File: config.mk
export PLATFORM = asap7
export DESIGN_NAME = prefetch_buffer
export DESIGN_NICKNAME = d
export VERILOG_FILES = /design/src/rtl/prefetch_buffer.sv
export SDC_FILE = /design/constraint.sdc
export NUM_CORES = 1
export LEC_CHECK = 0
export BUFFER_PORTS_ARGS = -buffer_cell BUFx4_ASAP7_75t_R
export CORE_UTILIZATION = 35
export CORNER = WC
export DETAILED_ROUTE_END_ITERATION = 10
export PLACE_DENSITY = 0.62
export SYNTH_ARGS = -nofsm -noshare
export SYNTH_HDL_FRONTEND = slang
export SYNTH_SLANG_ARGS = --single-unit
export TNS_END_PERCENT = 10
File: constraint.sdc
# times in ps, capacitances in fF
create_clock -name clk -period 2000 [get_ports clk]
set_input_delay 200 -clock clk [delete_from_list [all_inputs] [get_ports clk]]
set_output_delay 200 -clock clk [all_outputs]
set_load 1 [all_outputs]
File: src/rtl/prefetch_buffer.sv
// Fully associative, age-ordered prefetch candidate buffer. It accepts ISB prefetches, issues them
// to memory oldest-first, captures out-of-order responses and serves demand lookups.
module prefetch_buffer #(
    parameter int unsigned DEPTH = 4,
    parameter int unsigned AW    = 16,
    parameter int unsigned DW    = 16
) (
    input  logic                   clk,
    input  logic                   rst_n,
    input  logic                   pf_v,
    input  logic [AW-1:0]          pf_addr,
    output logic                   pf_drop,
    output logic                   mem_req_v,
    output logic [AW-1:0]          mem_req_addr,
    input  logic                   mem_req_rdy,
    input  logic                   mem_resp_v,
    input  logic [AW-1:0]          mem_resp_addr,
    input  logic [DW-1:0]          mem_resp_data,
    input  logic                   dem_v,
    input  logic [AW-1:0]          dem_addr,
    output logic                   dem_hit,
    output logic [DW-1:0]          dem_data,
    output logic                   dem_pending,
    output logic [$clog2(DEPTH):0] occupancy
);
    localparam int unsigned IW = $clog2(DEPTH);
    localparam logic [IW-1:0] AgeMax = IW'(DEPTH - 1);

    typedef enum logic [1:0] {StIdle, StQueued, StInflight, StReady} ent_st_e;

    ent_st_e       st_q   [DEPTH];
    ent_st_e       st_d   [DEPTH];
    logic [AW-1:0] addr_q [DEPTH];
    logic [AW-1:0] addr_d [DEPTH];
    logic [DW-1:0] data_q [DEPTH];
    logic [DW-1:0] data_d [DEPTH];
    logic [IW-1:0] age_q  [DEPTH];
    logic [IW-1:0] age_d  [DEPTH];

    logic          dup;
    logic          idle_found, rdy_found, que_found;
    logic [IW-1:0] idle_idx, rdy_idx, que_idx;
    logic [IW-1:0] rdy_age, que_age;
    logic          alloc_v, issue_slot, issue_v;
    logic [IW-1:0] alloc_idx;

    logic          pf_drop_d, mem_req_v_d, dem_hit_d, dem_pending_d;
    logic [AW-1:0] mem_req_addr_d;
    logic [DW-1:0] dem_data_d;
    logic [IW:0]   occupancy_d;

    // Candidate search over pre-update state; strict '>' keeps ties on the lowest index.
    always_comb begin
        dup        = 1'b0;
        idle_found = 1'b0;
        idle_idx   = '0;
        rdy_found  = 1'b0;
        rdy_idx    = '0;
        rdy_age    = '0;
        que_found  = 1'b0;
        que_idx    = '0;
        que_age    = '0;
        for (int i = 0; i < int'(DEPTH); i++) begin
            if (st_q[i] != StIdle && addr_q[i] == pf_addr) dup = 1'b1;
            if (st_q[i] == StIdle && !idle_found) begin
                idle_found = 1'b1;
                idle_idx   = IW'(i);
            end
            if (st_q[i] == StReady && (!rdy_found || age_q[i] > rdy_age)) begin
                rdy_found = 1'b1;
                rdy_idx   = IW'(i);
                rdy_age   = age_q[i];
            end
            if (st_q[i] == StQueued && (!que_found || age_q[i] > que_age)) begin
                que_found = 1'b1;
                que_idx   = IW'(i);
                que_age   = age_q[i];
            end
        end
    end

    always_comb begin
        alloc_v        = pf_v && !dup && (idle_found || rdy_found);
        alloc_idx      = idle_found ? idle_idx : rdy_idx;
        pf_drop_d      = pf_v && !alloc_v;
        issue_slot     = !mem_req_v || mem_req_rdy;
        issue_v        = issue_slot && que_found;
        mem_req_v_d    = issue_slot ? que_found : mem_req_v;
        mem_req_addr_d = issue_v ? addr_q[que_idx] : mem_req_addr;
        dem_hit_d      = 1'b0;
        dem_pending_d  = 1'b0;
        dem_data_d     = '0;
        occupancy_d    = '0;
        for (int i = 0; i < int'(DEPTH); i++) begin
            st_d[i]   = st_q[i];
            addr_d[i] = addr_q[i];
            data_d[i] = data_q[i];
            age_d[i]  = age_q[i];
            if (alloc_v && st_q[i] != StIdle && alloc_idx != IW'(i) && age_q[i] != AgeMax) begin
                age_d[i] = age_q[i] + IW'(1);
            end
            if (mem_resp_v && st_q[i] == StInflight && addr_q[i] == mem_resp_addr) begin
                st_d[i]   = StReady;
                data_d[i] = mem_resp_data;
            end
            if (dem_v && st_q[i] != StIdle && addr_q[i] == dem_addr) begin
                case (st_q[i])
                    StReady: begin
                        dem_hit_d  = 1'b1;
                        dem_data_d = data_q[i];
                        st_d[i]    = StIdle;
                    end
                    StInflight: dem_pending_d = 1'b1;
                    StQueued: begin
                        if (!(issue_v && que_idx == IW'(i))) st_d[i] = StIdle;
                    end
                    default: ;
                endcase
            end
            if (issue_v && que_idx == IW'(i)) st_d[i] = StInflight;
            // Allocation wins the slot even if a demand frees the same READY entry.
            if (alloc_v && alloc_idx == IW'(i)) begin
                st_d[i]   = StQueued;
                addr_d[i] = pf_addr;
                age_d[i]  = '0;
            end
            if (st_d[i] != StIdle) occupancy_d = occupancy_d + (IW + 1)'(1);
        end
    end

    always_ff @(posedge clk or negedge rst_n) begin
        if (!rst_n) begin
            for (int i = 0; i < int'(DEPTH); i++) begin
                st_q[i]   <= StIdle;
                addr_q[i] <= '0;
                data_q[i] <= '0;
                age_q[i]  <= '0;
            end
            pf_drop      <= 1'b0;
            mem_req_v    <= 1'b0;
            mem_req_addr <= '0;
            dem_hit      <= 1'b0;
            dem_data     <= '0;
            dem_pending  <= 1'b0;
            occupancy    <= '0;
        end else begin
            st_q         <= st_d;
            addr_q       <= addr_d;
            data_q       <= data_d;
            age_q        <= age_d;
            pf_drop      <= pf_drop_d;
            mem_req_v    <= mem_req_v_d;
            mem_req_addr <= mem_req_addr_d;
            dem_hit      <= dem_hit_d;
            dem_data     <= dem_data_d;
            dem_pending  <= dem_pending_d;
            occupancy    <= occupancy_d;
        end
    end

endmodule

File: asap7_excerpts/config.mk
# From asap7/config.mk (excerpt)
# The design's config.mk overrides what is set with ?=.
export DONT_USE_CELLS          = *x1p*_ASAP7* *xp*_ASAP7*
export DONT_USE_CELLS          += SDF* ICG*
export MIN_ROUTING_LAYER       ?= M2
export MIN_CLK_ROUTING_LAYER   ?= M4
export MAX_ROUTING_LAYER       ?= M7
File: asap7_excerpts/tech.lef
# From asap7/lef/asap7_tech_1x_201209.lef (excerpt)
LAYER M1
  TYPE ROUTING ;
  DIRECTION VERTICAL ;
  PITCH 0.036 ;
  WIDTH 0.018 ;
END M1
LAYER M2
  TYPE ROUTING ;
  DIRECTION HORIZONTAL ;
  WIDTH 0.018 ;
  PITCH 0.045 0.036 ;
END M2
LAYER M3
  TYPE ROUTING ;
  DIRECTION VERTICAL ;
  PITCH 0.036 ;
  WIDTH 0.018 ;
END M3
LAYER M4
  TYPE ROUTING ;
  DIRECTION HORIZONTAL ;
  PITCH 0.048 ;
  WIDTH 0.024 ;
END M4
LAYER M5
  TYPE ROUTING ;
  DIRECTION VERTICAL ;
  PITCH 0.048 ;
  WIDTH 0.024 ;
END M5
LAYER M6
  TYPE ROUTING ;
  DIRECTION HORIZONTAL ;
  PITCH 0.064 ;
  WIDTH 0.032 ;
END M6
LAYER M7
  TYPE ROUTING ;
  DIRECTION VERTICAL ;
  PITCH 0.064 ;
  WIDTH 0.032 ;
  TYPE ROUTING ;
  DIRECTION VERTICAL ;
END M7
# From asap7/lef/asap7sc7p5t_28_R_1x_220121a.lef (excerpt)
SITE asap7sc7p5t
  CLASS CORE ;
  SIZE 0.054 BY 0.270 ;
END asap7sc7p5t
File: asap7_excerpts/setRC.tcl
# From asap7/setRC.tcl (excerpt)
# Resistance in kohm and capacitance in fF, per um of wire. Final timing uses extracted values instead.
set_layer_rc -layer M2 -resistance 4.62311E-02 -capacitance 1.84542E-01
set_layer_rc -layer M3 -resistance 3.63251E-02 -capacitance 1.53955E-01
set_layer_rc -layer M4 -resistance 2.03083E-02 -capacitance 1.89434E-01
set_layer_rc -layer M5 -resistance 1.93005E-02 -capacitance 1.71593E-01
set_layer_rc -layer M6 -resistance 1.18619E-02 -capacitance 1.76146E-01
set_layer_rc -layer M7 -resistance 1.25311E-02 -capacitance 1.47030E-01
set_wire_rc -signal -resistance 3.23151E-02 -capacitance 1.73323E-01
set_wire_rc -clock -resistance 5.13971E-02 -capacitance 1.44549E-01
File: asap7_excerpts/cells.lib
/* Excerpt of the cell library that the flow read, with its values unchanged. Cells: for some kinds
   of gate, the type with the most instances after synthesis (run 1). Some cells of the worst setup
   path after synthesis (run 1) are included. Delay tables are given for some arcs of that path. Of
   an arc's conditions, only those that set its delay on the path are kept. The other tables are
   samples, cut to their first index points. All files have the units and conditions of the first.
   Other cells, attributes and tables are omitted. */
/* asap7/lib/NLDM/asap7sc7p5t_INVBUF_RVT_SS_nldm_220122.lib.gz */
library (asap7sc7p5t_INVBUF_RVT_SS_nldm_211120) {
  delay_model : table_lookup;
  capacitive_load_unit (1,ff);
  leakage_power_unit : "1pW";
  time_unit : "1ps";
  voltage_unit : "1V";
  nom_temperature : 100;
  nom_voltage : 0.63;
  operating_conditions (PVT_0P63V_100C) {
    process : 1;
    temperature : 100;
    voltage : 0.63;
  }
  cell (INVx1_ASAP7_75t_R) {
    area : 0.04374;
    leakage_power () {
      value : 707.158;
    }
    pin (Y) {
      direction : output;
      function : "!A";
      max_capacitance : 46.08;
    }
    pin (A) {
      direction : input;
      capacitance : 0.578766;
    }
  }
}
/* asap7/lib/NLDM/asap7sc7p5t_OA_RVT_SS_nldm_211120.lib.gz */
library (asap7sc7p5t_OA_RVT_SS_nldm_211120) {
  lu_table_template (delay_template_7x7_x1) {
    variable_1 : input_net_transition;
    variable_2 : total_output_net_capacitance;
  }
  power_lut_template (power_template_7x7_x1) {
    variable_1 : input_transition_time;
    variable_2 : total_output_net_capacitance;
  }
  cell (OA21x2_ASAP7_75t_R) {
    area : 0.10206;
    leakage_power () {
      value : 2495.68;
    }
    pin (Y) {
      direction : output;
      function : "(A1 * B) + (A2 * B)";
      max_capacitance : 92.16;
      internal_power () {
        related_pin : "B";
        when : "(!A1 * A2)";
        rise_power (power_template_7x7_x1) {
          index_1 ("5, 10, 20");
          index_2 ("1.44, 2.88, 5.76");
          values ( \
            "0.137654, 0.143701, 0.149335", \
            "0.135728, 0.141562, 0.147293", \
            "0.132475, 0.137758, 0.143481" \
          );
        }
      }
    }
    pin (A1) {
      direction : input;
      capacitance : 0.513005;
    }
    pin (A2) {
      direction : input;
      capacitance : 0.542924;
    }
    pin (B) {
      direction : input;
      capacitance : 0.531608;
    }
  }
  cell (OA31x2_ASAP7_75t_R) {
    area : 0.2187;
    pin (Y) {
      direction : output;
      function : "(A1 * B1) + (A2 * B1) + (A3 * B1)";
      max_capacitance : 92.16;
      timing () {
        related_pin : "B1";
        timing_sense : positive_unate;
        timing_type : combinational;
        when : "(A1 * !A2 * !A3)";
        cell_fall (delay_template_7x7_x1) {
          index_1 ("5, 10, 20, 40, 80, 160, 320");
          index_2 ("1.44, 2.88, 5.76, 11.52, 23.04, 46.08, 92.16");
          values ( \
            "40.5532, 46.7344, 56.3993, 72.4207, 101.36, 157.455, 269.083", \
            "42.1689, 48.3477, 58.014, 74.0373, 102.979, 159.072, 270.703", \
            "45.6866, 51.8657, 61.5282, 77.5592, 106.506, 162.605, 274.243", \
            "53.2874, 59.4536, 69.1139, 85.1577, 114.117, 170.222, 281.867", \
            "67.2996, 73.4581, 83.2214, 99.2506, 128.288, 184.376, 296.067", \
            "88.3647, 95.3237, 105.812, 122.551, 151.848, 207.938, 319.595", \
            "116.716, 124.616, 136.4, 154.442, 184.495, 241.174, 352.549" \
          );
        }
      }
    }
    pin (A1) {
      direction : input;
      capacitance : 0.82115;
    }
    pin (A2) {
      direction : input;
      capacitance : 0.825409;
    }
    pin (A3) {
      direction : input;
      capacitance : 1.00409;
    }
    pin (B1) {
      direction : input;
      capacitance : 0.466158;
    }
  }
}
/* asap7/lib/NLDM/asap7sc7p5t_SEQ_RVT_SS_nldm_220123.lib */
library (asap7sc7p5t_SEQ_RVT_SS_nldm_220123) {
  power_lut_template (passive_power_template_7x1) {
    variable_1 : input_transition_time;
  }
  cell (DFFASRHQNx1_ASAP7_75t_R) {
    area : 0.37908;
    leakage_power () {
      value : 4004.39;
    }
    pin (QN) {
      direction : output;
      function : "IQN";
      max_capacitance : 46.08;
    }
    pin (CLK) {
      direction : input;
      capacitance : 0.433982;
      internal_power () {
        when : "(!D * !RESETN * !SETN * !QN)";
        rise_power (passive_power_template_7x1) {
          index_1 ("5, 10, 20");
          values ( \
            "0.212268, 0.210696, 0.208206" \
          );
        }
      }
    }
    pin (D) {
      direction : input;
      capacitance : 0.527811;
    }
    pin (RESETN) {
      direction : input;
      capacitance : 0.704025;
    }
    pin (SETN) {
      direction : input;
      capacitance : 1.02641;
    }
    ff (IQN,IQNN) {
      clear : "!SETN";
      clocked_on : "CLK";
      next_state : "!D";
      preset : "!RESETN";
    }
  }
}
/* asap7/lib/NLDM/asap7sc7p5t_SIMPLE_RVT_SS_nldm_211120.lib.gz */
library (asap7sc7p5t_SIMPLE_RVT_SS_nldm_211120) {
  lu_table_template (delay_template_7x7_x1) {
    variable_1 : input_net_transition;
    variable_2 : total_output_net_capacitance;
  }
  cell (NAND2x1_ASAP7_75t_R) {
    area : 0.08748;
    leakage_power () {
      value : 1019.9;
    }
    pin (Y) {
      direction : output;
      function : "(!A) + (!B)";
      max_capacitance : 46.08;
    }
    pin (A) {
      direction : input;
      capacitance : 0.924899;
    }
    pin (B) {
      direction : input;
      capacitance : 0.924444;
    }
  }
  cell (NAND3x1_ASAP7_75t_R) {
    area : 0.16038;
    pin (Y) {
      direction : output;
      function : "(!A) + (!B) + (!C)";
      max_capacitance : 46.08;
      timing () {
        related_pin : "C";
        timing_sense : negative_unate;
        timing_type : combinational;
        cell_rise (delay_template_7x7_x1) {
          index_1 ("5, 10, 20, 40, 80, 160, 320");
          index_2 ("0.72, 1.44, 2.88, 5.76, 11.52, 23.04, 46.08");
          values ( \
            "20.6002, 25.4855, 35.0148, 53.7367, 90.8322, 164.727, 312.306", \
            "22.3286, 27.2082, 36.7622, 55.5866, 92.689, 166.535, 314.151", \
            "25.7117, 30.7018, 40.155, 58.9851, 96.0636, 169.894, 317.38", \
            "33.1053, 38.0944, 47.6489, 66.283, 103.368, 177.393, 324.697", \
            "45.269, 51.6593, 62.7538, 81.597, 118.848, 191.951, 339.475", \
            "62.1968, 71.0444, 86.0838, 110.443, 149.049, 222.959, 369.684", \
            "87.4786, 99.1038, 119.175, 151.965, 203.76, 284.816, 431.469" \
          );
        }
      }
    }
    pin (A) {
      direction : input;
      capacitance : 1.2053;
    }
    pin (B) {
      direction : input;
      capacitance : 1.17111;
    }
    pin (C) {
      direction : input;
      capacitance : 1.11928;
    }
  }
  cell (XNOR2x2_ASAP7_75t_R) {
    area : 0.16038;
    leakage_power () {
      value : 3279.96;
    }
    pin (Y) {
      direction : output;
      function : "(A * B) + (!A * !B)";
      max_capacitance : 92.16;
    }
    pin (A) {
      direction : input;
      capacitance : 0.902191;
    }
    pin (B) {
      direction : input;
      capacitance : 0.858791;
    }
  }
}
Word-level counts from Yosys, hierarchy flattened
Index checks and enable logic that the tools add are counted.
{"block": "word_totals", "regBits": 183, "latch_bits": 0, "ramBits": 0, "romBits": 0, "input_bits": 70, "output_inout_bits": 39, "wordCells": 261, "n_memories": 0}
{"block": "op_classes", "addsub": 7, "mul": 0, "n_div": 0, "magnitude_cmp": 7, "n_eq_ne": 37, "shift": 0, "n_mux": 90, "bitwise_logic": 1, "reduce_logical": 96}
{"op": "16-bit equality test", "n": 12}
{"op": "16-bit 2-to-1 mux", "n": 10}
{"op": "2-bit 2-to-1 mux", "n": 41}
{"op": "1-bit logical AND", "n": 53}
{"op": "1-bit 2-to-1 mux", "n": 35}
{"op": "16-bit binary-select mux with 2-bit select", "n": 1}
{"op": "2-bit nonzero test", "n": 13}
{"op": "2-bit equality test (second input constant)", "n": 12}
{"op": "2-bit by 1-bit equality test with 1-bit output (second input constant)", "n": 6}
{"op": "2-bit greater-than comparator", "n": 6}
{"op": "1-bit zero test", "n": 12}
{"op": "2-bit zero test", "n": 6}
{"op": "2-bit inequality test (second input constant)", "n": 6}
{"op": "3-bit by 1-bit adder with 3-bit output (second input constant)", "n": 3}
{"op": "3-bit 2-to-1 mux", "n": 3}
{"op": "2-bit by 1-bit adder with 2-bit output (second input constant)", "n": 4}
{"op": "1-bit logical OR", "n": 8}
{"op": "2-bit OR reduction", "n": 4}
{"op": "3-bit >= comparator (second input constant)", "n": 1}
{"op": "2-bit NOT with 3-bit output", "n": 1}
{"op": "2-bit by 1-bit inequality test with 1-bit output (second input constant)", "n": 1}

Longest topological paths before layout
Gate-level depths: netlist (run 1).
{"block": "depth", "depth_word": 26, "ltp_mapped": 15, "mapped_depth_nobuf": 12}

Worst setup path before layout (run 1)
No wires, ideal clock.
{"block": "synth_timing", "kind": "input -> register", "startpoint": "input pf_addr[3]", "endpoint": "register occupancy[1]", "setup_ps": 34.5, "t_arrival_ps": 881.4, "setup_slack_ps": 1084.1, "path_stages": 15, "path_buffers": 3, "path_cell_list": "BUFx3 -> XNOR2x1 -> AO221x1 -> OR4x1 -> OR5x1 -> NAND3x1 -> OR3x1 -> OR3x1 -> BUFx6f -> BUFx4f -> NAND2x1 -> NOR2x1 -> FAx1 -> OA31x2 -> XOR2x2"}
{"block": "synth_between", "elab_chain_cells": 19, "elab_cells_between_ends": 34, "cone_classes": "add/sub (3); eq/ne (4); mux (12); reduce/logical (15)"}
{"element": "from (decl)", "line": "11", "rtl": "input logic [AW-1:0] pf_addr,"}
{"element": "16-bit equality test", "line": "64", "rtl": "if (st_q[i] != StIdle && addr_q[i] == pf_addr) dup = 1'b1;"}
{"element": "1-bit logical AND", "line": "64"}
{"element": "1-bit 2-to-1 mux (3 in series)", "line": "64"}
{"element": "1-bit 2-to-1 mux *", "line": "64"}
{"element": "1-bit zero test *", "line": "83", "rtl": "alloc_v = pf_v && !dup && (idle_found || rdy_found);"}
{"element": "1-bit logical AND * (2 in series)", "line": "83"}
{"element": "1-bit logical AND", "line": "122", "rtl": "if (alloc_v && alloc_idx == IW'(i)) begin"}
{"element": "2-bit 2-to-1 mux", "line": "122"}
{"element": "2-bit nonzero test", "line": "127", "rtl": "if (st_d[i] != StIdle) occupancy_d = occupancy_d + (IW + 1)'(1);"}
{"element": "1-bit 2-to-1 mux", "line": "127"}
{"element": "3-bit by 1-bit adder with 3-bit output", "line": "127"}
{"element": "3-bit 2-to-1 mux", "line": "127"}
{"element": "3-bit by 1-bit adder with 3-bit output", "line": "127"}
{"element": "3-bit 2-to-1 mux", "line": "127"}
{"element": "3-bit by 1-bit adder with 3-bit output", "line": "127"}
{"element": "3-bit 2-to-1 mux *", "line": "127"}
{"element": "net occupancy_d[1]", "line": "50", "rtl": "logic [IW:0] occupancy_d;"}
{"element": "to (signal assigned)", "line": "157", "rtl": "occupancy <= occupancy_d;"}
{"element": "to (decl)", "line": "24", "rtl": "output logic [$clog2(DEPTH):0] occupancy"}
Mark *: on every way through the listed nets, which the timed path passes. The rest lies on a longest branch.
A chain may end at the register's enable or synchronous reset.

Worst setup path in the final report (run 1)
{"block": "layout_timing", "startpoint": "register st_q[3] in the netlist's numbering", "endpoint": "register occupancy[1]"}
{"block": "layout_between", "elab_chain_cells": 19, "elab_cells_between_ends": 84, "cone_classes": "add/sub (3); order compare (2); eq/ne (9); mux (32); reduce/logical (38)"}
{"element": "from (decl)", "line": "31", "rtl": "ent_st_e st_q [DEPTH];"}
{"element": "from (signal, indexed assignment)", "line": "134", "rtl": "st_q[i] <= StIdle;"}
{"element": "from (signal assigned)", "line": "147", "rtl": "st_q <= st_d;"}
{"element": "2-bit by 1-bit equality test with 1-bit output or 2-bit equality test (tied branches)", "line": "74, 107, 69"}
{"element": "1-bit logical AND, on equally long branches", "line": "74, 69"}
{"element": "2-bit 2-to-1 mux, or another cell as far along", "line": "74", "rtl": "if (st_q[i] == StQueued && (!que_found || age_q[i] > que_age)) begin"}
{"element": "2-bit greater-than comparator, or another cell as far along", "line": "74"}
{"element": "1-bit logical OR, on equally long branches", "line": "74, 69"}
{"element": "1-bit logical AND, on equally long branches", "line": "74, 69"}
{"element": "2-bit 2-to-1 mux, or another cell as far along", "line": "74"}
{"element": "2-bit zero test, or another cell as far along", "line": "115, 120"}
{"element": "[4 not listed]"}
{"element": "1-bit 2-to-1 mux", "line": "127"}
{"element": "3-bit by 1-bit adder with 3-bit output", "line": "127"}
{"element": "3-bit 2-to-1 mux", "line": "127"}
{"element": "3-bit by 1-bit adder with 3-bit output", "line": "127"}
{"element": "3-bit 2-to-1 mux", "line": "127"}
{"element": "3-bit by 1-bit adder with 3-bit output", "line": "127"}
{"element": "3-bit 2-to-1 mux *", "line": "127"}
{"element": "net occupancy_d[1]", "line": "50"}
Marked as above.

Cells and area after synthesis (run 1), for the excerpt's cell types
{"cell": "DFFASRHQNx1", "n": 183, "total_area_um2": 69.372}
{"cell": "NAND2x1", "n": 136, "total_area_um2": 11.897}
{"cell": "OA21x2", "n": 133, "total_area_um2": 13.574}
{"cell": "INVx1", "n": 85, "total_area_um2": 3.718}
{"cell": "XNOR2x2", "n": 82, "total_area_um2": 13.151}
{"cell": "OA31x2", "n": 1, "total_area_um2": 0.219}
{"cell": "NAND3x1", "n": 1, "total_area_um2": 0.160}
{"cell": "other types (36)", "n": 650, "total_area_um2": 70.115}
{"cell": "total", "n": 1271, "total_area_um2": 182.206}

Slew, load and delay along the worst setup path after synthesis (run 1)
No wires, ideal clock.
{"block": "synth_path_start", "kind": "input -> register", "port_arrival_ps": 200.0}
{"cell": "BUFx3", "arc": "A -> Y", "edge_in_out": "fall -> fall", "input_transition_ps": 0.0, "fanout": 8, "load_fF": 6.19, "cell_delay_ps": 33.0}
{"cell": "XNOR2x1", "arc": "B -> Y", "edge_in_out": "fall -> fall", "input_transition_ps": 27.8, "fanout": 1, "load_fF": 0.45, "cell_delay_ps": 32.2}
{"cell": "AO221x1", "arc": "C -> Y", "edge_in_out": "fall -> fall", "input_transition_ps": 17.2, "fanout": 1, "load_fF": 0.52, "cell_delay_ps": 45.8}
{"cell": "OR4x1", "arc": "D -> Y", "edge_in_out": "fall -> fall", "input_transition_ps": 17.3, "fanout": 1, "load_fF": 0.47, "cell_delay_ps": 57.0}
{"cell": "OR5x1", "arc": "E -> Y", "edge_in_out": "fall -> fall", "input_transition_ps": 19.8, "fanout": 1, "load_fF": 1.07, "cell_delay_ps": 77.1}
{"cell": "NAND3x1", "arc": "C -> Y", "edge_in_out": "fall -> rise", "input_transition_ps": 30.0, "fanout": 2, "load_fF": 1.79, "cell_delay_ps": 36.7}
{"cell": "OR3x1", "arc": "A -> Y", "edge_in_out": "rise -> rise", "input_transition_ps": 46.5, "fanout": 5, "load_fF": 2.51, "cell_delay_ps": 43.0}
{"cell": "OR3x1", "arc": "B -> Y", "edge_in_out": "rise -> rise", "input_transition_ps": 40.8, "fanout": 1, "load_fF": 1.12, "cell_delay_ps": 34.0}
{"cell": "BUFx6f", "arc": "A -> Y", "edge_in_out": "rise -> rise", "input_transition_ps": 22.1, "fanout": 10, "load_fF": 8.46, "cell_delay_ps": 33.7}
{"cell": "BUFx4f", "arc": "A -> Y", "edge_in_out": "rise -> rise", "input_transition_ps": 26.3, "fanout": 10, "load_fF": 9.24, "cell_delay_ps": 41.9}
{"cell": "NAND2x1", "arc": "A -> Y", "edge_in_out": "rise -> fall", "input_transition_ps": 38.6, "fanout": 1, "load_fF": 0.95, "cell_delay_ps": 19.4}
{"cell": "NOR2x1", "arc": "B -> Y", "edge_in_out": "fall -> rise", "input_transition_ps": 17.4, "fanout": 1, "load_fF": 1.39, "cell_delay_ps": 20.1}
{"cell": "FAx1", "arc": "CI -> SN", "edge_in_out": "rise -> fall", "input_transition_ps": 28.9, "fanout": 3, "load_fF": 1.86, "cell_delay_ps": 97.6}
{"cell": "OA31x2", "arc": "B1 -> Y", "edge_in_out": "fall -> fall", "input_transition_ps": 68.2, "fanout": 1, "load_fF": 0.89, "cell_delay_ps": 60.8}
{"cell": "XOR2x2", "arc": "B -> Y", "edge_in_out": "fall -> rise", "input_transition_ps": 19.0, "fanout": 1, "load_fF": 0.53, "cell_delay_ps": 49.1}
{"block": "synth_path_end", "t_arrival_ps": 881.4, "required_time_ps": 1965.5, "setup_slack_ps": 1084.1}

==> reports/metrics.yaml, run 1 <==
run_status:
  status: "finished, final reports clean"
clock_network:
  tritoncts: "built"
  cts_num_sinks: 183
  clockBufferDepth: 2
  clk_latency_ps: 129
  postCtsResizedCells: 0
  cts_root_buf: "BUFx8"
  cts_setup_buffers: 0
  clkTransAtPathRegs_ps: 22
  numCtsBuffers: 17
  postCtsHoldBufs: 0
  htree_levels: 4
sta:
  post-route-min-period_ps: 1019
  maxSlewHeadroom_pct: 18.2
  fin_setup_tns_ps: 0
  max_freq_mhz: 981
  finalHoldViolCount: 0
  drv_slew: 0
  setup-violations-final: 0
  worst_pin_slew_ps: 262
  min_period_over_period_pct: 51.0
  rsz0062_at_grt: "false"
  finClkSkew_ps: 19.5
worst_setup_path:
  cp.required_ps: 2085
  r2r_start: "st_q[3]"
  cp-start-kind: "register"
  cp-end-kind: "register"
  crit_end: "occupancy[1]"
  reg2regPathDepth: 12
  regToRegEndpoint: "occupancy[1]"
  cp_max_fo: 19
  critical_path_arrival_ps: 1105
  startpoint: "st_q[3]"
  r2r_slack_ps: 981
  crit_type: "register to register"
pwr:
  p_sw_w: 0.000227
  p_int_w: 0.000322
  power_density_nw_per_um2: 2680
  power.share.sequential_pct: 30.6
  power_frac_comb_pct: 52.8
  total_power_w: 0.000551
  power.share.clock_pct: 16.6
  ir_worst_vdd_v: 0.000827
  switching_share_pct: 41.2
  p_leak_nw: 2150
finish:
  multiInputGateArea_um2: 99.5
  final_nets: 1551
  n_fill_cell: 2467
  diodes: 0
  finalCoreUtilization_pct: 39.8
  drive_gt1_share_pct: 35.0
  regArea_um2: 69.4
  area_growth_pct: 12.8
global_routing:
  grt_pass1_vias: 11500
  grt_max_degree: 78
  grt_pass1_wl_um: 7270
  track_usage_pct: 9.88
  grt-ovfl-total: 0
placed_design:
  place_congestion: 0.654
  io_buffers: 108
  dp_hpwl_um: 3680
flow_run:
  maxCapViolations: 0
die:
  core_area_um2: 517
  die_y_um: 24.8
  dieWidth_um: 24.8
  start_util_pct: 35.3
  fp-row-count: 84
  die-area_um2: 616
  io_pins: 109
detailed_routing:
  totalWireLength_um: 5020
  first_pass_iters: 4
  wl_per_cell_um: 3.02
  drt_iter0_markers: 284
  via_per_inst: 7.96
  vias: 13200
  antenna_left: 0
  drcViolationCount: 0
min_path:
  hp-start: "data_q[1]"
  hp-class: "register to register"
logic_synthesis:
  ys_types: 43
  synth.avg_cell_area_um2: 0.143
  syn_area_um2: 182
  synth-seq-cells: 183
  yosys_warnings: 1
  synthCells: 1271
  seq_area_frac_synth_pct: 38.1
==> power by group through the flow <==
| stage | sequential (W) | combinational, W | clock, W |
|---|---|---|---|
| floorplan | 0.000136 | 0.000279 | 0 |
| global placement | 0.000169 | 0.000286 | 0 |
| detailed placement | 0.000169 | 0.000288 | 0 |
| CTS | 0.000167 | 0.000289 | 0.0000926 |
| global route | 0.000170 | 0.000302 | 0.0000960 |
| finish | 0.000169 | 0.000291 | 0.0000916 |
==> worst min-delay path by stage <==
stage | endpoint | slack (ps) | depth (start not counted)
6_report | dem_data[1] | 77 | 1
5_1_grt | addr_q[42] | 84 | 1
4_1_cts | dem_data[1] | 79 | 1
3_5_place_dp | mem_req_addr[10] | 84 | 1
3_3_place_gp | dem_data[15] | 84 | 1
2_1_floorplan | mem_req_addr[0] | 80 | 1
==> worst max-delay path, cell delays in order (launching register included) <==
cell	delay, ps
DFFASRHQNx1	133
NOR2x1	37
BUFx2	67
OA211x2	81
OR3x1	50
AND5x1	38
AO211x2	39
AO221x1	60
OR3x1	115
OA211x2	114
FAx1	114
OA31x2	75
XOR2x2	50
==> state kept, by name, summed over array words and instances (netlist names) <==
name          flops
mem_req_v         1
data_q           64
pf_drop           1
occupancy         3
addr_q           64
age_q             8
mem_req_addr     16
dem_hit           1
st_q              8
dem_pending       1
dem_data         16
==> synth_stat cells, drive strengths merged <==
master | count | share of area, %
AND2 | 36 | 1.7
OR3 | 35 | 1.7
AO32 | 1 | 0.064
OAI22 | 12 | 0.96
NOR2 | 53 | 2.5
AOI22 | 19 | 1.5
OA222 | 1 | 0.096
AND4 | 14 | 0.78
AOI21 | 9 | 0.58
AO211 | 2 | 0.26
OR4 | 20 | 1.1
AO33 | 1 | 0.080
OA211 | 23 | 1.5
AO222 | 1 | 0.096
DFFASRHQN | 183 | 38
NAND2 | 136 | 6.5
AO22 | 13 | 0.94
NAND3 | 1 | 0.088
NOR3 | 1 | 0.088
INV | 85 | 2.0
BUF | 116 | 5.3
OA22 | 2 | 0.16
AOI221 | 2 | 0.22
XOR2 | 55 | 4.8
XNOR2 | 93 | 8.3
TIEHI | 1 | 0.024
OA31 | 1 | 0.12
AO21 | 80 | 3.8
AND3 | 14 | 0.67
OAI21 | 44 | 2.8
OA33 | 3 | 0.24
OR5 | 18 | 1.2
FA | 1 | 0.11
MAJ | 3 | 0.22
AO221 | 22 | 1.8
OR2 | 23 | 1.1
AND5 | 11 | 0.70
OA21 | 133 | 7.4
AOI211 | 3 | 0.29
==> through the flow <==
stage | instances | instance area [um2] | hold slack (ps) | worst slack (ps)
floorplan | 1453 | 190 | 80.3 | 1084
global placement | 1629 | 198 | 84.1 | 989
detailed placement | 1629 | 198 | 83.7 | 978
CTS | 1661 | 206 | 79.1 | 992
global route | 1661 | 206 | 83.9 | 950
finish | 1661 | 206 | 77.2 | 981
==> final cells by class <==
cell class                      count  area share (%)
Multi-Input combinational cell    886            48.4
Sequential cell                   183            33.7
Timing Repair Buffer              124            5.99
Tie cell                          183            3.89
Clock buffer                       20            2.87
Tap cell                          168            2.38
Inverter                           85            1.81
Clock inverter                     12           0.908
==> cell families after synthesis <==
kind of cell | Yosys count | share of synthesized area (%)
adder cells (fa/ha/maj) | 4 | 0.328
XOR/XNOR | 148 | 13.1
buffers and inverters | 201 | 7.31
AND/OR/NAND/NOR | 362 | 18.2
other | 1 | 0.0240
AO/OA/AOI/OAI | 372 | 23.0
flip-flops | 183 | 38.1
==> layer usage <==
metal  track usage, %  wire [um]  vias to the layer above
M6                  0          0                        0
M1                  -          -                     4567
M4               3.23        562                      113
M5               3.13        176                        0
M3               19.6       2450                      951
M7                  0          0                        -
M2               22.4       1830                     7594
==> layout by cell type, fill, tap and decap left out, types with 53 or more instances in the layout <==
master,n
INVx1,85
XNOR2x2,82
DFFASRHQNx1,183
NAND2x1,136
XOR2x2,55
NOR2x1,53
AO21x1,80
TIEHIx1,183
OA21x2,133
BUFx4,107
(Power assumes the default switching activity.)
==> inputs of run 2 (changes only) <==
--- a/config.mk
+++ b/config.mk
@@ -9,7 +9,7 @@
 export CORE_UTILIZATION = 35
 export CORNER = WC
 export DETAILED_ROUTE_END_ITERATION = 10
-export PLACE_DENSITY = 0.62
+export PLACE_DENSITY = 0.64
 export SYNTH_ARGS = -nofsm -noshare
 export SYNTH_HDL_FRONTEND = slang
 export SYNTH_SLANG_ARGS = --single-unit
==> constraint.sdc (replaced) <==
# times in ps, capacitances in fF
create_clock -name clk -period 901 [get_ports clk]
set_input_delay 90.1 -clock clk [delete_from_list [all_inputs] [get_ports clk]]
set_output_delay 90.1 -clock clk [all_outputs]
set_load 1 [all_outputs]
==> run 2 against run 1 <==
- critical endpoint unchanged
- sequential cell count did not move
- final cell count is 1.4% higher
- sequential power rose by 100%
- hold slack lost 68 ps
- non-clock buffer count is 24 higher
- via count rose by 2.5%
- global-route usage barely moved
- clock skew down 4.6 ps
- maximum frequency up 18%
- routed wire length fell by 0.16%
==> reports/metrics.yaml, run 2 (synthesis results as in run 1) <==
run_status:
  status: "finished, final reports clean"
die:
  core_area_um2: 517
  fp-row-count: 84
  io_pins: 109
  die_y_um: 24.8
  start_util_pct: 35.3
  dieWidth_um: 24.8
  die-area_um2: 616
global_routing:
  track_usage_pct: 9.88
  grt_pass1_wl_um: 7310
  grt-ovfl-total: 0
  grt_pass1_vias: 11700
  grt_max_degree: 89
pwr:
  power_frac_comb_pct: 55.7
  p_int_w: 0.000714
  power.share.sequential_pct: 28.3
  switching_share_pct: 41.3
  power_density_nw_per_um2: 5890
  p_sw_w: 0.000505
  p_leak_nw: 2180
  ir_worst_vdd_v: 0.00248
  power.share.clock_pct: 16.0
sta:
  post-route-min-period_ps: 865
  finalHoldViolCount: 0
  rsz0062_at_grt: "false"
  max_freq_mhz: 1160
  finClkSkew_ps: 14.9
  worst_pin_slew_ps: 272
  fin_setup_tns_ps: 0
  setup-violations-final: 0
  maxSlewHeadroom_pct: 15.0
  final.hold.worst_slack_ps: 9.48
  min_period_over_period_pct: 96.1
  drv_slew: 0
placed_design:
  place_congestion: 0.621
  io_buffers: 108
  dp_hpwl_um: 3650
worst_setup_path:
  regToRegEndpoint: "occupancy[1]"
  critical_path_arrival_ps: 954
  cp_max_fo: 7
  crit_type: "register to register"
  cp-start-kind: "register"
  reg2regPathDepth: 13
  r2r_start: "st_q[7]"
  cp-end-kind: "register"
  r2r_slack_ps: 36
  cp.required_ps: 990
clock_network:
  cts_num_sinks: 183
  tritoncts: "built"
  clkTransAtPathRegs_ps: 22
  numCtsBuffers: 17
  clk_latency_ps: 125
  postCtsResizedCells: 0
  htree_levels: 4
  postCtsHoldBufs: 1
  cts_setup_buffers: 0
  cts_root_buf: "BUFx8"
  clockBufferDepth: 2
detailed_routing:
  vias: 13600
  antenna_left: 0
  drt_iter0_markers: 280
  first_pass_iters: 4
  drcViolationCount: 0
  wl_per_cell_um: 2.98
  totalWireLength_um: 5010
  via_per_inst: 8.05
finish:
  final_nets: 1575
  area_growth_pct: 13.8
  diodes: 0
  largestRegisters: "addr_q: 64 flops, data_q: 64 flops"
  drive_gt1_share_pct: 35.9
  final_cell_mix: "183 x DFFASRHQNx1, 183 x TIEHIx1, 136 x NAND2x1"
flow_run:
  maxCapViolations: 0
min_path:
  hp-class: "input port to asynchronous set/reset pin"
run 2: power groups by stage:
stage | clock network [W] | registers [W] | logic, W
final | 0.000195 | 0.000346 | 0.000680
after global routing | 0.000204 | 0.000349 | 0.000705
after CTS | 0.000198 | 0.000344 | 0.000674
after detailed placement | 0 | 0.000347 | 0.000671
after global placement | 0 | 0.000346 | 0.000667
after floorplan | 0 | 0.000302 | 0.000618
run 2: worst max-delay path by stage:
stage	cells after the start	startpoint	to	slack, ps
finish	13	st_q[7]	occupancy[1]	36
global route	13	st_q[7]	occupancy[1]	5
global placement	12	st_q[7]	occupancy[1]	51
CTS	13	st_q[7]	occupancy[1]	38
detailed placement	12	st_q[7]	occupancy[1]	46
floorplan	15	st_q[7]	occupancy[1]	60
run 2: layout make-up:
class | instances | area [um2]
Sequential cell | 183 | 69.4
Multi-Input combinational cell | 886 | 99.5
Inverter | 85 | 3.72
Clock buffer | 18 | 5.38
Tap cell | 168 | 4.90
Tie cell | 183 | 8.00
Timing Repair Buffer | 148 | 14.2
Fill cell | 2396 | 310
Clock inverter | 13 | 2.22
run 2: worst max-delay path, stage by stage, from the launching register on:
cell and delay, ps:
DFFASRHQNx1 120, BUFx2 63, INVx1 27, OA33x2 62
OR3x1 59, OA21x2 41, OA211x2 73, AO211x2 45
NAND2x1 24, AND3x1 57, NOR2x1 35, FAx1 107
OA31x2 72, XOR2x2 50
run 2: metrics by stage:
| stage | total power, W | setup slack [ps] | utilization [%] | cells | instance area [um2] |
|---|---|---|---|---|---|
| 2_1_floorplan | 0.000920 | 60.0 | - | 1453 | 190 |
| 3_3_place_gp | 0.00101 | 51.2 | 38.6 | 1652 | 200 |
| 3_5_place_dp | 0.00102 | 45.8 | 38.6 | 1652 | 200 |
| 4_1_cts | 0.00122 | 37.5 | 40.1 | 1684 | 207 |
| 5_1_grt | 0.00126 | 5.49 | 40.1 | 1684 | 207 |
| 6_report | 0.00122 | 35.5 | 40.1 | 1684 | 207 |
run 2: metal layers:
metal	routed length (um)	track usage (%)	vias up
M4	626	3.35	97
M7	0	0	-
M3	2460	19.8	1110
M2	1800	22.5	7743
M1	-	-	4608
M6	0	0	0
M5	124	2.53	0
==> inputs of run 3 (changes only) <==
--- a/config.mk
+++ b/config.mk
@@ -6,10 +6,11 @@
 export NUM_CORES = 1
 export LEC_CHECK = 0
 export BUFFER_PORTS_ARGS = -buffer_cell BUFx4_ASAP7_75t_R
+export CORE_ASPECT_RATIO = 1.5
 export CORE_UTILIZATION = 35
 export CORNER = WC
 export DETAILED_ROUTE_END_ITERATION = 10
-export PLACE_DENSITY = 0.64
+export PLACE_DENSITY_LB_ADDON = 0.2
 export SYNTH_ARGS = -nofsm -noshare
 export SYNTH_HDL_FRONTEND = slang
 export SYNTH_SLANG_ARGS = --single-unit
==> run 3 against run 2 <==
- via count is 2.7% lower
- non-clock buffer count is 4 higher
- total power is 1.4% higher
- combinational power is 1% higher
- largest cell class unchanged
==> reports/metrics.yaml, run 3 (synthesis results as in run 1) <==
detailed_routing:
  via_per_inst: 7.64
  totalWireLength_um: 5290
  drcViolationCount: 0
  drt_iter0_markers: 271
  antenna_left: 0
  first_pass_iters: 4
  vias: 13200
  wl_per_cell_um: 3.06
min_path:
  hp-class: "input port to asynchronous set/reset pin"
global_routing:
  grt-ovfl-total: 0
  grt_pass1_vias: 11900
  grt_max_degree: 72
  grt_pass1_wl_um: 7570
  track_usage_pct: 10.3
placed_design:
  dp_hpwl_um: 3970
  io_buffers: 108
  place_congestion: 0.643
clock_network:
  clockBufferDepth: 2
  htree_levels: 4
  tritoncts: "built"
  clkTransAtPathRegs_ps: 22
  cts_root_buf: "BUFx8"
  postCtsResizedCells: 0
  clk_latency_ps: 120
  cts_num_sinks: 183
  numCtsBuffers: 17
sta:
  post-route-min-period_ps: 834
  finClkSkew_ps: 10.9
  setup-violations-final: 0
  rsz0062_at_grt: "false"
  final.hold.worst_slack_ps: 14.6
  fin_setup_tns_ps: 0
  drv_slew: 0
  maxSlewHeadroom_pct: 22.1
  finalHoldViolCount: 0
  min_period_over_period_pct: 92.5
  max_freq_mhz: 1200
  worst_pin_slew_ps: 249
worst_setup_path:
  r2r_start: "st_q[6]"
  cp-start-kind: "register"
  critical_path_arrival_ps: 916
  cp-end-kind: "register"
  reg2regPathDepth: 12
  cp.required_ps: 984
  r2r_slack_ps: 67
  cp_max_fo: 7
  crit_type: "register to register"
  regToRegEndpoint: "occupancy[1]"
pwr:
  p_leak_nw: 2190
  ir_worst_vdd_v: 0.00304
  power.share.clock_pct: 16.3
  power_frac_comb_pct: 55.4
  switching_share_pct: 41.7
  power.share.sequential_pct: 28.3
  p_int_w: 0.000720
  power_density_nw_per_um2: 5930
  p_sw_w: 0.000517
die:
  io_pins: 109
  die_y_um: 29.9
  core_area_um2: 517
  die-area_um2: 618
  start_util_pct: 35.3
  fp-row-count: 103
  dieWidth_um: 20.6
finish:
  diodes: 0
  area_growth_pct: 14.7
  largestRegisters: "addr_q: 64 flops, data_q: 64 flops"
  final_nets: 1579
  final_cell_mix: "183 x DFFASRHQNx1, 183 x TIEHIx1, 136 x NAND2x1"
  drive_gt1_share_pct: 36.2
flow_run:
  maxCapViolations: 0
run_status:
  status: "finished, final reports clean"
run 3: changes by cell type in the layout (fill, tap and decap cells not counted), sizes merged:
cell	previous run	this run
BUF	166	171
run 3: per-stage QoR:
step                      cells  total power [W]  area (um2)  worst slack (ps)  utilization (%)
after detailed placement   1694          0.00103         201              80.7             38.9
final                      1727          0.00124         209              67.5             40.5
after CTS                  1727          0.00124         209              71.0             40.5
after floorplan            1453         0.000920         190              60.0                -
after global routing       1727          0.00128         209              42.9             40.5
after global placement     1694          0.00103         201              82.6             38.9
run 3: area by class of cell:
type	count	area [um2]
flip-flops and latches	183	69.4
well taps	206	6.01
repair buffers	152	14.6
tie cells	183	8.00
clock buffers	19	5.55
fillers	2531	308
multi-input cells	886	99.5
inverters	85	3.72
clock inverters	13	2.33
run 3: worst max path at each step:
stage	from	endpoint	slack (ps)	cells past startpoint
2_1_floorplan	st_q[7]	occupancy[1]	60	15
3_3_place_gp	st_q[6]	occupancy[1]	83	12
3_5_place_dp	st_q[6]	occupancy[1]	81	12
4_1_cts	st_q[6]	occupancy[1]	71	12
5_1_grt	st_q[6]	occupancy[1]	43	12
6_report	st_q[6]	occupancy[1]	67	12
run 3: critical path, cell delays in order (launching register included):
cell         delay [ps]
DFFASRHQNx1         126
BUFx3                57
OA22x2               50
OA211x2              55
OR3x1                51
AND5x1               39
AO211x2              39
AO221x1              56
OR3x1                62
OA211x2              71
FAx1                 81
OA31x2               59
XOR2x2               49
run 3: power by group through the flow:
stage	Clock, W	Sequential, W	Combinational (W)
2_1_floorplan	0	0.000302	0.000618
3_3_place_gp	0	0.000353	0.000678
3_5_place_dp	0	0.000354	0.000680
4_1_cts	0.000204	0.000350	0.000682
5_1_grt	0.000210	0.000354	0.000712
6_report	0.000201	0.000351	0.000687
run 3: timing repair:
action / 4_1_cts / 5_1_grt
endpoints found under the hold margin: 14 / 0
hold buffers: 1 / 0
setup buffers: 0 / 0
run 3: per-layer routing:
metal | share of wire [%] | wire, um | track usage, %
M5 | 4.0 | 213 | 3.43
M7 | 0 | 0 | 0
M6 | 0 | 0 | 0
M3 | 55 | 2930 | 23.8
M4 | 6.8 | 360 | 2.12
M2 | 34 | 1790 | 20.3
